## src/rtl/trng_pkg.sv

```systemverilog
// Shared types and default limits for the TRNG online health test
// (RCT/APT per NIST SP 800-90B).
package trng_pkg;

  typedef enum logic [1:0] {
    IDLE = 2'd0,
    RUN  = 2'd1,
    DEAD = 2'd2
  } ht_state_e;

  localparam int unsigned DEFAULT_RCT_CUTOFF = 21;
  localparam int unsigned DEFAULT_APT_WINDOW = 1024;
  localparam int unsigned DEFAULT_APT_CUTOFF = 589;
  localparam int unsigned DEFAULT_MAX_FAILS  = 4;

endpackage

```

## src/rtl/trng_apt_window.sv

```systemverilog
// Adaptive Proportion Test window: reference bit, match count and window
// position. Flags a failure or a window completion for the current sample.
module trng_apt_window
  import trng_pkg::*;
#(
  parameter int unsigned APT_WINDOW = DEFAULT_APT_WINDOW,
  parameter int unsigned APT_CUTOFF = DEFAULT_APT_CUTOFF
) (
  input  logic clk,
  input  logic rst_n,
  input  logic sample,
  input  logic sample_bit,
  input  logic clear,
  output logic apt_fail,
  output logic win_done
);

  localparam int unsigned APT_W = $clog2(APT_CUTOFF + 1);
  localparam int unsigned WIN_W = $clog2(APT_WINDOW + 1);

  logic             ref_q, ref_d;
  logic [APT_W-1:0] apt_cnt_q, apt_cnt_d;
  logic [WIN_W-1:0] win_cnt_q, win_cnt_d;

  // win_cnt == 0 marks "no window open": the next sample becomes the reference
  always_comb begin
    ref_d     = ref_q;
    apt_cnt_d = apt_cnt_q;
    win_cnt_d = win_cnt_q;
    apt_fail  = 1'b0;
    win_done  = 1'b0;
    if (sample) begin
      if (win_cnt_q == '0) begin
        ref_d     = sample_bit;
        apt_cnt_d = APT_W'(1);
        win_cnt_d = WIN_W'(1);
      end else begin
        win_cnt_d = win_cnt_q + 1'b1;
        if (sample_bit == ref_q) begin
          apt_cnt_d = apt_cnt_q + 1'b1;
        end
      end
      apt_fail = (apt_cnt_d == APT_W'(APT_CUTOFF));
      win_done = (win_cnt_d == WIN_W'(APT_WINDOW));
    end
  end

  always_ff @(posedge clk or negedge rst_n) begin
    if (!rst_n) begin
      ref_q     <= 1'b0;
      apt_cnt_q <= '0;
      win_cnt_q <= '0;
    end else begin
      ref_q <= ref_d;
      if (clear || win_done) begin
        apt_cnt_q <= '0;
        win_cnt_q <= '0;
      end else begin
        apt_cnt_q <= apt_cnt_d;
        win_cnt_q <= win_cnt_d;
      end
    end
  end

endmodule

```

## config.mk

```make
export PLATFORM = asap7
export DESIGN_NAME = trng_apt_window
export DESIGN_NICKNAME = d
export VERILOG_FILES = /design/src/rtl/trng_pkg.sv /design/src/rtl/trng_apt_window.sv
export SDC_FILE = /design/constraint.sdc
export NUM_CORES = 1
export LEC_CHECK = 0
export ABC_AREA = 0
export BUFFER_PORTS_ARGS = -buffer_cell BUFx2_ASAP7_75t_R
export CORE_UTILIZATION = 50
export CORNER = BC
export CTS_CLUSTER_SIZE = 24
export DETAILED_ROUTE_END_ITERATION = 10
export MAX_ROUTING_LAYER = M5
export PLACE_DENSITY = 0.77
export SYNTH_ARGS = -nofsm -noshare
export SYNTH_HDL_FRONTEND = slang
export SYNTH_SLANG_ARGS = --single-unit
```

## constraint.sdc

```tcl
# times in ps, capacitances in fF
create_clock -name clk -period 580 [get_ports clk]
set_input_delay 87 -clock clk [delete_from_list [all_inputs] [get_ports clk]]
set_output_delay 87 -clock clk [all_outputs]
set_load 1 [all_outputs]
```

==> results of run 1 <==
synthesized netlist by cell type:
master	instances
BUFx2_ASAP7_75t_R	1
OR3x1_ASAP7_75t_R	10
AND4x1_ASAP7_75t_R	5
TIEHIx1_ASAP7_75t_R	1
AND2x2_ASAP7_75t_R	5
INVx1_ASAP7_75t_R	24
AND5x1_ASAP7_75t_R	2
AND3x1_ASAP7_75t_R	7
DFFASRHQNx1_ASAP7_75t_R	22
AO22x2_ASAP7_75t_R	1
OR3x2_ASAP7_75t_R	2
OR5x1_ASAP7_75t_R	1
NAND2x1_ASAP7_75t_R	4
AND2x6_ASAP7_75t_R	1
OA211x2_ASAP7_75t_R	1
OR2x2_ASAP7_75t_R	3
OA21x2_ASAP7_75t_R	2
AOI211x1_ASAP7_75t_R	1
AO221x1_ASAP7_75t_R	2
AO21x2_ASAP7_75t_R	3
OR4x1_ASAP7_75t_R	7
NOR2x1_ASAP7_75t_R	4
AO32x1_ASAP7_75t_R	6
XOR2x2_ASAP7_75t_R	2
AO21x1_ASAP7_75t_R	14
AND4x2_ASAP7_75t_R	1
OAI21x1_ASAP7_75t_R	3
NAND3x1_ASAP7_75t_R	1
BUFx6f_ASAP7_75t_R	1
AND3x2_ASAP7_75t_R	1
OR4x2_ASAP7_75t_R	1
XNOR2x2_ASAP7_75t_R	6
per-layer routing:
metal	vias up	track usage
M7	-	-
M6	0	-
M5	0	0.0199
M4	13	0.0140
M3	68	0.154
M2	789	0.132
M1	552	-
stage by stage:
| stage | power [mW] | utilization | setup WS (ps) | cell area, um^2 | cells |
|---|---|---|---|---|---|
| finish | 0.112 | 0.578 | 247 | 22.5 | 219 |
| global route | 0.116 | 0.578 | 243 | 22.5 | 219 |
| CTS | 0.112 | 0.578 | 248 | 22.5 | 219 |
| detailed placement | 0.0893 | 0.572 | 248 | 22.3 | 216 |
| global placement | 0.0882 | 0.572 | 251 | 22.3 | 216 |
| floorplan | 0.0843 | - | 282 | 20.7 | 166 |
cell families (layout without fill, tap and decap cells):
group,after synthesis,count (layout),synth area share
DFF,22,22,0.422
buffers and inverters,26,33,0.0641
AOI/OAI and AO/OA,33,33,0.178
and+or+nand+nor,55,55,0.270
other,1,22,0.00221
xor gates and xnor gates,8,8,0.0648
power by group through the flow:
stage               logic [mW]  registers, mW  clock network [mW]
detailed placement      0.0429         0.0464                   0
global placement        0.0420         0.0462                   0
floorplan               0.0386         0.0457                   0
global route            0.0447         0.0457              0.0254
CTS                     0.0430         0.0452              0.0237
finish                  0.0434         0.0452              0.0231
path summary, 6_finish.rpt:
kind                                endpoint  slack (ps)
worst max-delay path                apt_fail         247
worst min-delay path            apt_cnt_q[9]          51
worst max register to register  apt_cnt_q[8]         365
worst min register to register  apt_cnt_q[9]          51
max in group asynchronous       apt_cnt_q[5]         505
min in group asynchronous       apt_cnt_q[8]          58
worst register-to-register path: stages, from the launching register on:
cell and delay [ps]:
DFFASRHQNx1_ASAP7_75t_R 61, OR4x2_ASAP7_75t_R 47, OR4x1_ASAP7_75t_R 35, AND3x2_ASAP7_75t_R 27
AND5x1_ASAP7_75t_R 27, AO21x2_ASAP7_75t_R 18
state kept, by name, indices dropped and copies added (netlist names):
name and count:
apt_cnt_q 10, win_cnt_q 11, ref_q 1
area by class of cell:
cell class,count,area [um^2],area share
flip-flops and latches,22,8.34,0.371
tie cells,22,0.962,0.0428
well taps,46,1.34,0.0597
repair buffers,6,0.437,0.0195
multi-input cells,96,10.1,0.451
inverters,24,1.05,0.0467
clock buffers,3,0.219,0.00973
==> summary.md, run 1 <==
### Run status
• complete, no violations — run status

### Setup path
• BUFx2, XNOR2x2, XNOR2x2, OR5x1, OR4x1, AOI211x1, BUFx2 — series of cell instances along the critical path
• OR5x1_ASAP7_75t_R — Max stage delay cell, worst path
• 246 ps — Data arrival, critical path
• simple AND/OR/NAND/NOR gates — Largest delay share family, worst path
• 33 ps — biggest cell delay along the critical path
• 2 — number of buffer and inverter stages on the critical path
• primary input to output port — critical path start-end classification
• 7 — Crit path depth
• sample_bit — launching instance or port of the critical path
• 9 — largest fanout on the critical path
• output port — Critical Path End Type
• 493 ps — Worst Path Required
• 5 — number of cells on the worst reg-to-reg path
• win_cnt_q[0] — R2R Path Start
• primary input — kind of launch point of the worst setup path

### Pwr
• 4970 nW/um^2 — Pwr per Cell Area
• 0.405 — relative contribution of sequential cells to total power
• 0.207 — fraction of power consumed by the clock network
• 0.0438 mW — NetSw
• 0.388 — combinational cell fraction of total power
• 0.392 — Switching Fraction
• 0.00107 V — largest vdd supply drop
• 10.8 nW — Leak
• 0.0679 mW — internal power contribution

### STA
• 0.574 — portion of the clock cycle consumed by the worst path in the final layout
• 71.6 ps — Least-Margin Pin Slew
• 0 — final setup violation count
• 0 ps — total negative slack for setup checks
• 2.76 ps — clock skew
• 0 — count of final max-slew check failures
• false — unrepaired setup endpoints after global routing
• 333 ps — Tmin final
• 0.776 — max_slew headroom
• 50.7 ps — worst hold slack
• 0 — final hold violations
• 3.00 GHz — timing-limited maximum frequency

### GRT
• 1,363 — vias in the first global route
• 0.0868 — overall track demand over capacity in global routing
• 23 — largest net degree at the start of global routing
• 0 — global route total overflow
• 580 um — wire length of the first global-routing pass

### Drt
• 125 um — detailed-routing wirelength on M2
• 4 — Initial DRT Pass Iterations
• 6.49 — average vias per placed instance
• 189 um — routed length on M3
• 0 — Final ANT Viol Nets
• 1,422 — vias post-DR
• 1.58 um — mean routed wirelength per cell
• 346 um — aggregate routed wire length
• 26 — initial detailed-routing violation count
• M5 — Top Layer Used
• 0 — number of remaining DRC errors
• 22 um — M4 WL

### Synth
• 19.8 um^2 — post-synth design cell area
• 0.422 — area share of the largest cell type after synthesis
• 1 — total number of yosys warnings
• DFFASRHQNx1_ASAP7_75t_R — cell type with the largest total area after synthesis
• 22 — flops & latches, synth
• DFFASRHQNx1_ASAP7_75t_R (42%), AO21x1_ASAP7_75t_R (6.2%), INVx1_ASAP7_75t_R (5.3%), XNOR2x2_ASAP7_75t_R (4.9%), OR3x1_ASAP7_75t_R (4.4%) — cell types with the largest area share after synthesis
• 32 — Distinct cells, synth
• 145 — cell count after synthesis
• 0.136 um^2 — Avg Cell Area, Syn
• 0.422 — portion of the post-synthesis area used by sequential elements

### Hold path
• apt_cnt_q[9] — beginning of the worst hold path
• 2 — depth of the worst hold-timing path
• flop to flop — Worst Hold Class

### Floorplanning
• 8.29 um — die width
• 8.29 um — die height
• 38.9 um^2 — Core ar.
• 23 — number of core rows
• 68.7 um^2 — floorplan die area
• 7 — io pins
• 0.509 — initial standard-cell utilization of the core

### Layout
• INVx1_ASAP7_75t_R — most common library cell in the layout ignoring fill and taps
• 180 — Net count, final
• 0.220 — fraction of layout cells with a size suffix above 1
• INVx1_ASAP7_75t_R (24), DFFASRHQNx1_ASAP7_75t_R (22), TIEHIx1_ASAP7_75t_R (22), AO21x1_ASAP7_75t_R (14), OR3x1_ASAP7_75t_R (10) — commonest non-fill, non-tap cells in the layout
• 0 — final antenna diode count
• 217 — final-layout fill cell count
• 13.6% — layout overhead on the synthesized area

### Clock tree
• BUFx2_ASAP7_75t_R — root buf cell
• 25 ps — clock transition time at the flip-flop clock pins of the worst setup and hold paths
• 22 — clock tree sinks
• 0 — CTS-repair resized insts
• 2 — buffer depth of the longest clock path
• 34 ps — insertion delay of the later-clocked pin in the worst-skew pair
• 0 — number of buffers inserted by post-CTS setup repair
• 0 — hold bufs inserted after CTS
• 1 — H-tree level count
• 3 — Inserted Clock Buffers
• built — clock tree from TritonCTS

### Run
• 0 — number of maximum-capacitance constraint violations

### Place
• 267 um — DP HPWL
• 0.567 — final weighted congestion in routability-driven placement
• 6 — count of input and output buffers

Note: power is estimated with default switching activity, not from simulation.
==> run 2: changes to the inputs <==
PLACE_DENSITY = 0.8   (was 0.77)
clock period = 271 ps   (was 580 ps; I/O delays follow)
==> run 2 against run 1 <==
Effect of this change: utilization is 1.6 points higher; wire length is 6.4% higher; setup slack worse by 240 ps; die area stayed put; non-clock buffer count is 7 higher; critical path type is now flop to output port.
==> summary.md, run 2 (synthesis results as in run 1) <==
### Setup path
• 227 ps — Data arrival, critical path, -19 ps
• flop — kind of launch point of the worst setup path
• 4 — largest fanout on the critical path, -5
• output port — Critical Path End Type
• 230 ps — Worst Path Required, -263 ps
• flop to output port — critical path start-end classification
• apt_cnt_q[0] — launching instance or port of the critical path
• win_cnt_q[0] — R2R Path Start

### STA
• 3.27 ps — clock skew, +0.510 ps
• 3.74 GHz — timing-limited maximum frequency
• 3.74 ps — minimum setup slack in the final design, -243 ps
• 0.986 — portion of the clock cycle consumed by the worst path in the final layout
• 267 ps — Tmin final
• true — unrepaired setup endpoints after global routing
• 0 ps — total negative slack for setup checks, unchanged
• 0 — final hold violations, unchanged
• 0.778 — max_slew headroom, +0.00185
• 71.0 ps — Least-Margin Pin Slew, -0.594 ps
• 12.5 ps — worst hold slack, -38.2 ps
• 0 — count of final max-slew check failures, unchanged
• 0 — final setup violation count, unchanged

### Layout
• win_cnt_q (11), apt_cnt_q (10), ref_q (1) — leading registers by flop count
• 0.250 — fraction of layout cells with a size suffix above 1, +0.0303
• 226 — post-layout instance count excluding filler cells, +3.2%
• win_cnt_q — Most flops, register
• 16.8% — layout overhead on the synthesized area
• 0 — final antenna diode count, unchanged
• 0.594 — end-of-flow core utilization, +0.0161
• INVx1_ASAP7_75t_R — most common library cell in the layout ignoring fill and taps
• 11 — max FFs per register, unchanged
• INVx1_ASAP7_75t_R (24), DFFASRHQNx1_ASAP7_75t_R (22), TIEHIx1_ASAP7_75t_R (22), AO21x1_ASAP7_75t_R (14), OR3x1_ASAP7_75t_R (10) — commonest non-fill, non-tap cells in the layout
• 187 — Net count, final, +3.9%

### Pwr
• 0.385 — Switching Fraction, -0.00715
• 0.154 mW — internal power contribution, +130%
• 0.0966 mW — NetSw, +120%
• 0.00231 V — largest vdd supply drop, +120%
• 10,900 nW/um^2 — Pwr per Cell Area, +120%
• 11.7 nW — Leak, +8.3%
• 0.423 — combinational cell fraction of total power, +0.035
• 0.377 — relative contribution of sequential cells to total power, -0.028
• 0.200 — fraction of power consumed by the clock network, -0.007

### Clock tree
• built — clock tree from TritonCTS
• 1 — H-tree level count, unchanged
• BUFx2_ASAP7_75t_R — root buf cell
• 3 — Inserted Clock Buffers, unchanged
• 22 — clock tree sinks, unchanged
• 2 — buffer depth of the longest clock path, unchanged
• 26 ps — clock transition time at the flip-flop clock pins of the worst setup and hold paths, about the same
• 35 ps — insertion delay of the later-clocked pin in the worst-skew pair, about the same
• 0 — hold bufs inserted after CTS, unchanged

### Drt
• 368 um — aggregate routed wire length, +6.4%
• 17 — initial detailed-routing violation count, -35%
• 1,487 — vias post-DR, +4.6%
• 2 — Initial DRT Pass Iterations, -2
• 6.58 — average vias per placed instance, +1.3%
• 0 — Final ANT Viol Nets, unchanged
• 0 — number of remaining DRC errors, unchanged
• 1.63 um — mean routed wirelength per cell, +3.1%

### Place
• 6 — count of input and output buffers, unchanged
• 33.5 ps — setup slack after placement, -215 ps
• 272 um — DP HPWL, +2.1%
• 216 — # placed instances, unchanged
• 0.520 — final weighted congestion in routability-driven placement, -8.3%

### Hold path
• primary input to asynchronous set/reset pin — Worst Hold Class

### GRT
• 23 — largest net degree at the start of global routing, unchanged
• 617 um — wire length of the first global-routing pass, +6.4%
• 1,392 — vias in the first global route, +2.1%
• 0.0925 — overall track demand over capacity in global routing, +0.00574
• 0 — global route total overflow, unchanged

### Run
• 0 — number of maximum-capacitance constraint violations, unchanged

### Floorplanning
• 23 — number of core rows, unchanged
• 8.29 um — die height, unchanged
• 8.29 um — die width, unchanged
• 38.9 um^2 — Core ar., unchanged
• 68.7 um^2 — floorplan die area, unchanged
• 0.509 — initial standard-cell utilization of the core, unchanged
• 7 — io pins, unchanged

### Run status
• complete, no violations — run status

==> run 2: metrics by stage <==
| stage | area [um^2] | power (mW) |
|---|---|---|
| global route | 23.1 | 0.259 |
| global placement | 22.3 | 0.188 |
| CTS | 22.9 | 0.246 |
| floorplan | 20.7 | 0.180 |
| detailed placement | 22.3 | 0.191 |
| finish | 23.1 | 0.251 |
==> run 2: worst max-delay path, stage by stage (launching register included) <==
cell,delay [ps]
DFFASRHQNx1_ASAP7_75t_R,47
OR4x1_ASAP7_75t_R,37
OR4x1_ASAP7_75t_R,29
AO221x1_ASAP7_75t_R,26
OR4x1_ASAP7_75t_R,28
AOI211x1_ASAP7_75t_R,11
BUFx3_ASAP7_75t_R,14
==> run 2: path summary, 6_finish.rpt <==
kind | end | slack (ps) | cells after the start
max in group asynchronous | win_cnt_q[8] | 243 | 1
min in group clk | ref_q | 18 | 2
hold reg to reg | apt_cnt_q[9] | 51 | 2
hold / removal | apt_cnt_q[9] | 13 | 1
setup reg to reg | apt_cnt_q[8] | 54 | 5
setup / recovery | apt_fail | 4 | 6
==> run 2: layout make-up <==
| class | count | area (um^2) |
|---|---|---|
| Fill cell | 200 | 15.8 |
| Multi-Input combinational cell | 96 | 10.1 |
| Sequential cell | 22 | 8.34 |
| Tap cell | 46 | 1.34 |
| Timing Repair Buffer | 13 | 1.06 |
| Inverter | 24 | 1.05 |
| Tie cell | 22 | 0.962 |
| Clock buffer | 3 | 0.219 |
==> run 2: power by group through the flow <==
stage / Sequential [mW] / Combinational (mW) / Clock, mW
global route: 0.0957 / 0.110 / 0.0537
detailed placement: 0.0993 / 0.0913 / 0
floorplan: 0.0978 / 0.0826 / 0
finish: 0.0947 / 0.106 / 0.0501
global placement: 0.0990 / 0.0894 / 0
CTS: 0.0950 / 0.100 / 0.0513
==> run 2: routing by layer <==
metal	wire length, um	vias to the layer above	share of wire	GRT usage
M7	0	-	0	-
M6	0	0	0	-
M5	9	0	0.024	0.0237
M4	30	11	0.082	0.0134
M3	200	89	0.54	0.162
M2	128	821	0.35	0.143
M1	-	566	-	-
==> run 2: timing repair <==
action,4_1_cts,5_1_grt
pin swaps,1,7
resized for setup,0,1
endpoints found under the setup margin,1,1
setup buffers,5,2
==> run 3: changes to the inputs <==
CELL_PAD_IN_SITES_DETAIL_PLACEMENT = 0   (was default)
CELL_PAD_IN_SITES_GLOBAL_PLACEMENT = 1   (was default)
CORE_UTILIZATION = 44   (was 50)
HOLD_SLACK_MARGIN = 2.0   (was default)
PLACE_DENSITY = 0.84   (was 0.8)
==> run 3 against run 2 <==
Effect of this change: power is 1.5% higher; flip-flop and latch count stayed put; maximum frequency is 0.89% higher; sequential share of layout area is 0.091 points lower; non-clock buffer count stayed put; global-route usage is 1.1 points lower; clock skew is 0.47 ps lower; combinational power is 4% higher; critical endpoint unchanged; largest power group unchanged; highest routed layer unchanged.
==> summary.md, run 3 (synthesis results as in run 1) <==
### Pwr
• 0.255 mW — Total Power, +1.5%
• 0.372 — relative contribution of sequential cells to total power, -0.005
• 0.158 mW — internal power contribution, +2.2%
• 11.6 nW — Leak, -0.79%
• 0.431 — combinational cell fraction of total power, +0.008
• 0.00202 V — largest vdd supply drop, -13%
• 0.0969 mW — NetSw, +0.34%
• 11,000 nW/um^2 — Pwr per Cell Area, +1.3%
• 0.381 — Switching Fraction, -0.00444
• 0.198 — fraction of power consumed by the clock network, -0.002

### Layout
• 0 — final antenna diode count, unchanged
• 17.1% — layout overhead on the synthesized area
• 11 — max FFs per register, unchanged
• win_cnt_q — Most flops, register
• INVx1_ASAP7_75t_R (24), DFFASRHQNx1_ASAP7_75t_R (22), TIEHIx1_ASAP7_75t_R (22), AO21x1_ASAP7_75t_R (14), OR3x1_ASAP7_75t_R (10) — commonest non-fill, non-tap cells in the layout
• INVx1_ASAP7_75t_R — most common library cell in the layout ignoring fill and taps
• win_cnt_q (11), apt_cnt_q (10), ref_q (1) — leading registers by flop count
• 187 — Net count, final, unchanged
• 0.250 — fraction of layout cells with a size suffix above 1, unchanged

### GRT
• 0.0813 — overall track demand over capacity in global routing, -0.0112
• 628 um — wire length of the first global-routing pass, +1.8%
• 0 — global route total overflow, unchanged
• 1,424 — vias in the first global route, +2.3%
• 23 — largest net degree at the start of global routing, unchanged

### Drt
• 39 — initial detailed-routing violation count, +22
• 369 um — aggregate routed wire length, +0.27%
• 6.54 — average vias per placed instance, -0.61%
• 1,491 — vias post-DR, +0.27%
• 0 — number of remaining DRC errors, unchanged
• 1.62 um — mean routed wirelength per cell, -0.61%
• 3 — Initial DRT Pass Iterations, +1
• 0 — Final ANT Viol Nets, unchanged

### Setup path
• flop — kind of launch point of the worst setup path
• OR4x1_ASAP7_75t_R — critical path's most frequent cell
• output port — Critical Path End Type
• 46 ps — biggest cell delay along the critical path, about the same
• OR4x1, OR4x1, AO221x1, OR4x1, AOI211x1, BUFx3 — series of cell instances along the critical path
• 230 ps — Worst Path Required, about the same
• DFFASRHQNx1_ASAP7_75t_R — Max stage delay cell, worst path
• 4 — largest fanout on the critical path, unchanged
• 224 ps — Data arrival, critical path, -2 ps
• flop to output port — critical path start-end classification

### STA
• 0.763 — max_slew headroom, -0.0148
• 6.08 ps — minimum setup slack in the final design, +2.35 ps
• 0 — count of final max-slew check failures, unchanged
• 2.80 ps — clock skew, -0.475 ps
• 0.978 — portion of the clock cycle consumed by the worst path in the final layout, -0.00866
• 75.8 ps — Least-Margin Pin Slew, +4.75 ps
• 3.77 GHz — timing-limited maximum frequency, +0.89%
• 265 ps — Tmin final, -2.35 ps
• false — unrepaired setup endpoints after global routing
• 0 ps — total negative slack for setup checks, unchanged
• 0 — final setup violation count, unchanged
• 0 — final hold violations, unchanged

### Clock tree
• BUFx2_ASAP7_75t_R — root buf cell
• 0 — hold bufs inserted after CTS, unchanged
• 22 — clock tree sinks, unchanged
• 35 ps — insertion delay of the later-clocked pin in the worst-skew pair, about the same
• 2 — buffer depth of the longest clock path, unchanged
• 3 — Inserted Clock Buffers, unchanged
• 1 — H-tree level count, unchanged
• 26 ps — clock transition time at the flip-flop clock pins of the worst setup and hold paths, about the same
• built — clock tree from TritonCTS

### Floorplanning
• 43.0 um^2 — Core ar., +11%
• 7 — io pins, unchanged
• 75.8 um^2 — floorplan die area, +10%
• 24 — number of core rows, +4.3%
• 8.71 um — die height, +5.0%
• 8.71 um — die width, +5.0%
• 0.460 — initial standard-cell utilization of the core, -0.0489

### Hold path
• primary input to asynchronous set/reset pin — Worst Hold Class

### Run
• 0 — number of maximum-capacitance constraint violations, unchanged

### Place
• 267 um — DP HPWL, -2.0%
• 32.9 ps — setup slack after placement, -0.610 ps
• 6 — count of input and output buffers, unchanged
• 0.612 — final weighted congestion in routability-driven placement, +18%

### Run status
• complete, no violations — run status

==> run 3: cell counts in the layout (fill, tap and decap cells not counted) <==
No cell type changed its count.
==> run 3: worst paths after layout <==
kind | endpoint | cells past startpoint | from | slack [ps]
max | apt_fail | 6 | apt_cnt_q[0] | 6
min | apt_cnt_q[8] | 1 | rst_n | 12
max reg2reg | apt_cnt_q[5] | 5 | win_cnt_q[0] | 55
min reg2reg | apt_cnt_q[9] | 2 | apt_cnt_q[9] | 51
max in group asynchronous | apt_cnt_q[5] | 1 | rst_n | 242
min in group clk | ref_q | 2 | sample_bit | 18
==> run 3: layout make-up <==
cell class / instances / area [um^2]
clock buffer: 3 / 0.219
fill: 238 / 19.9
inverter: 24 / 1.05
multi-input combinational: 96 / 10.1
sequential: 22 / 8.34
tap: 48 / 1.40
tie: 22 / 0.962
timing repair buffer: 13 / 1.06
==> run 3: repair_timing <==
item / CTS / global route
setup endpoints to repair: 1 / 1
gates resized for setup: 0 / 1
setup buffers: 6 / 1
pin swaps: 1 / 6
endpoints found under the hold margin: 0 / 0
==> run 3: critical path: cells and delay by family, from the launching register on <==
kind | cells | cell delay, ps
compound gates | 2 | 37
simple gates | 3 | 92
flops | 1 | 46
buf+inv | 1 | 14
==> run 3: metrics by stage <==
stage | hold WS (ps) | instances | utilization | instance area (um^2)
2_1_floorplan | 23.7 | 166 | - | 20.7
3_3_place_gp | 51.2 | 218 | 0.519 | 22.3
3_5_place_dp | 51.3 | 218 | 0.519 | 22.3
4_1_cts | 12.5 | 227 | 0.536 | 23.1
5_1_grt | 11.0 | 228 | 0.538 | 23.2
6_report | 12.2 | 228 | 0.538 | 23.2
==> run 3: power groups by stage <==
stage | combinational [mW] | sequential [mW] | clock (mW)
2_1_floorplan | 0.0826 | 0.0978 | 0
3_3_place_gp | 0.0902 | 0.0989 | 0
3_5_place_dp | 0.0916 | 0.0991 | 0
4_1_cts | 0.105 | 0.0945 | 0.0517
5_1_grt | 0.115 | 0.0955 | 0.0548
6_report | 0.110 | 0.0946 | 0.0504
==> run 3: layer usage <==
metal	routed length (um)	track usage
M6	0	-
M7	0	-
M5	7	0.0187
M4	22	0.0103
M3	201	0.133
M2	138	0.138
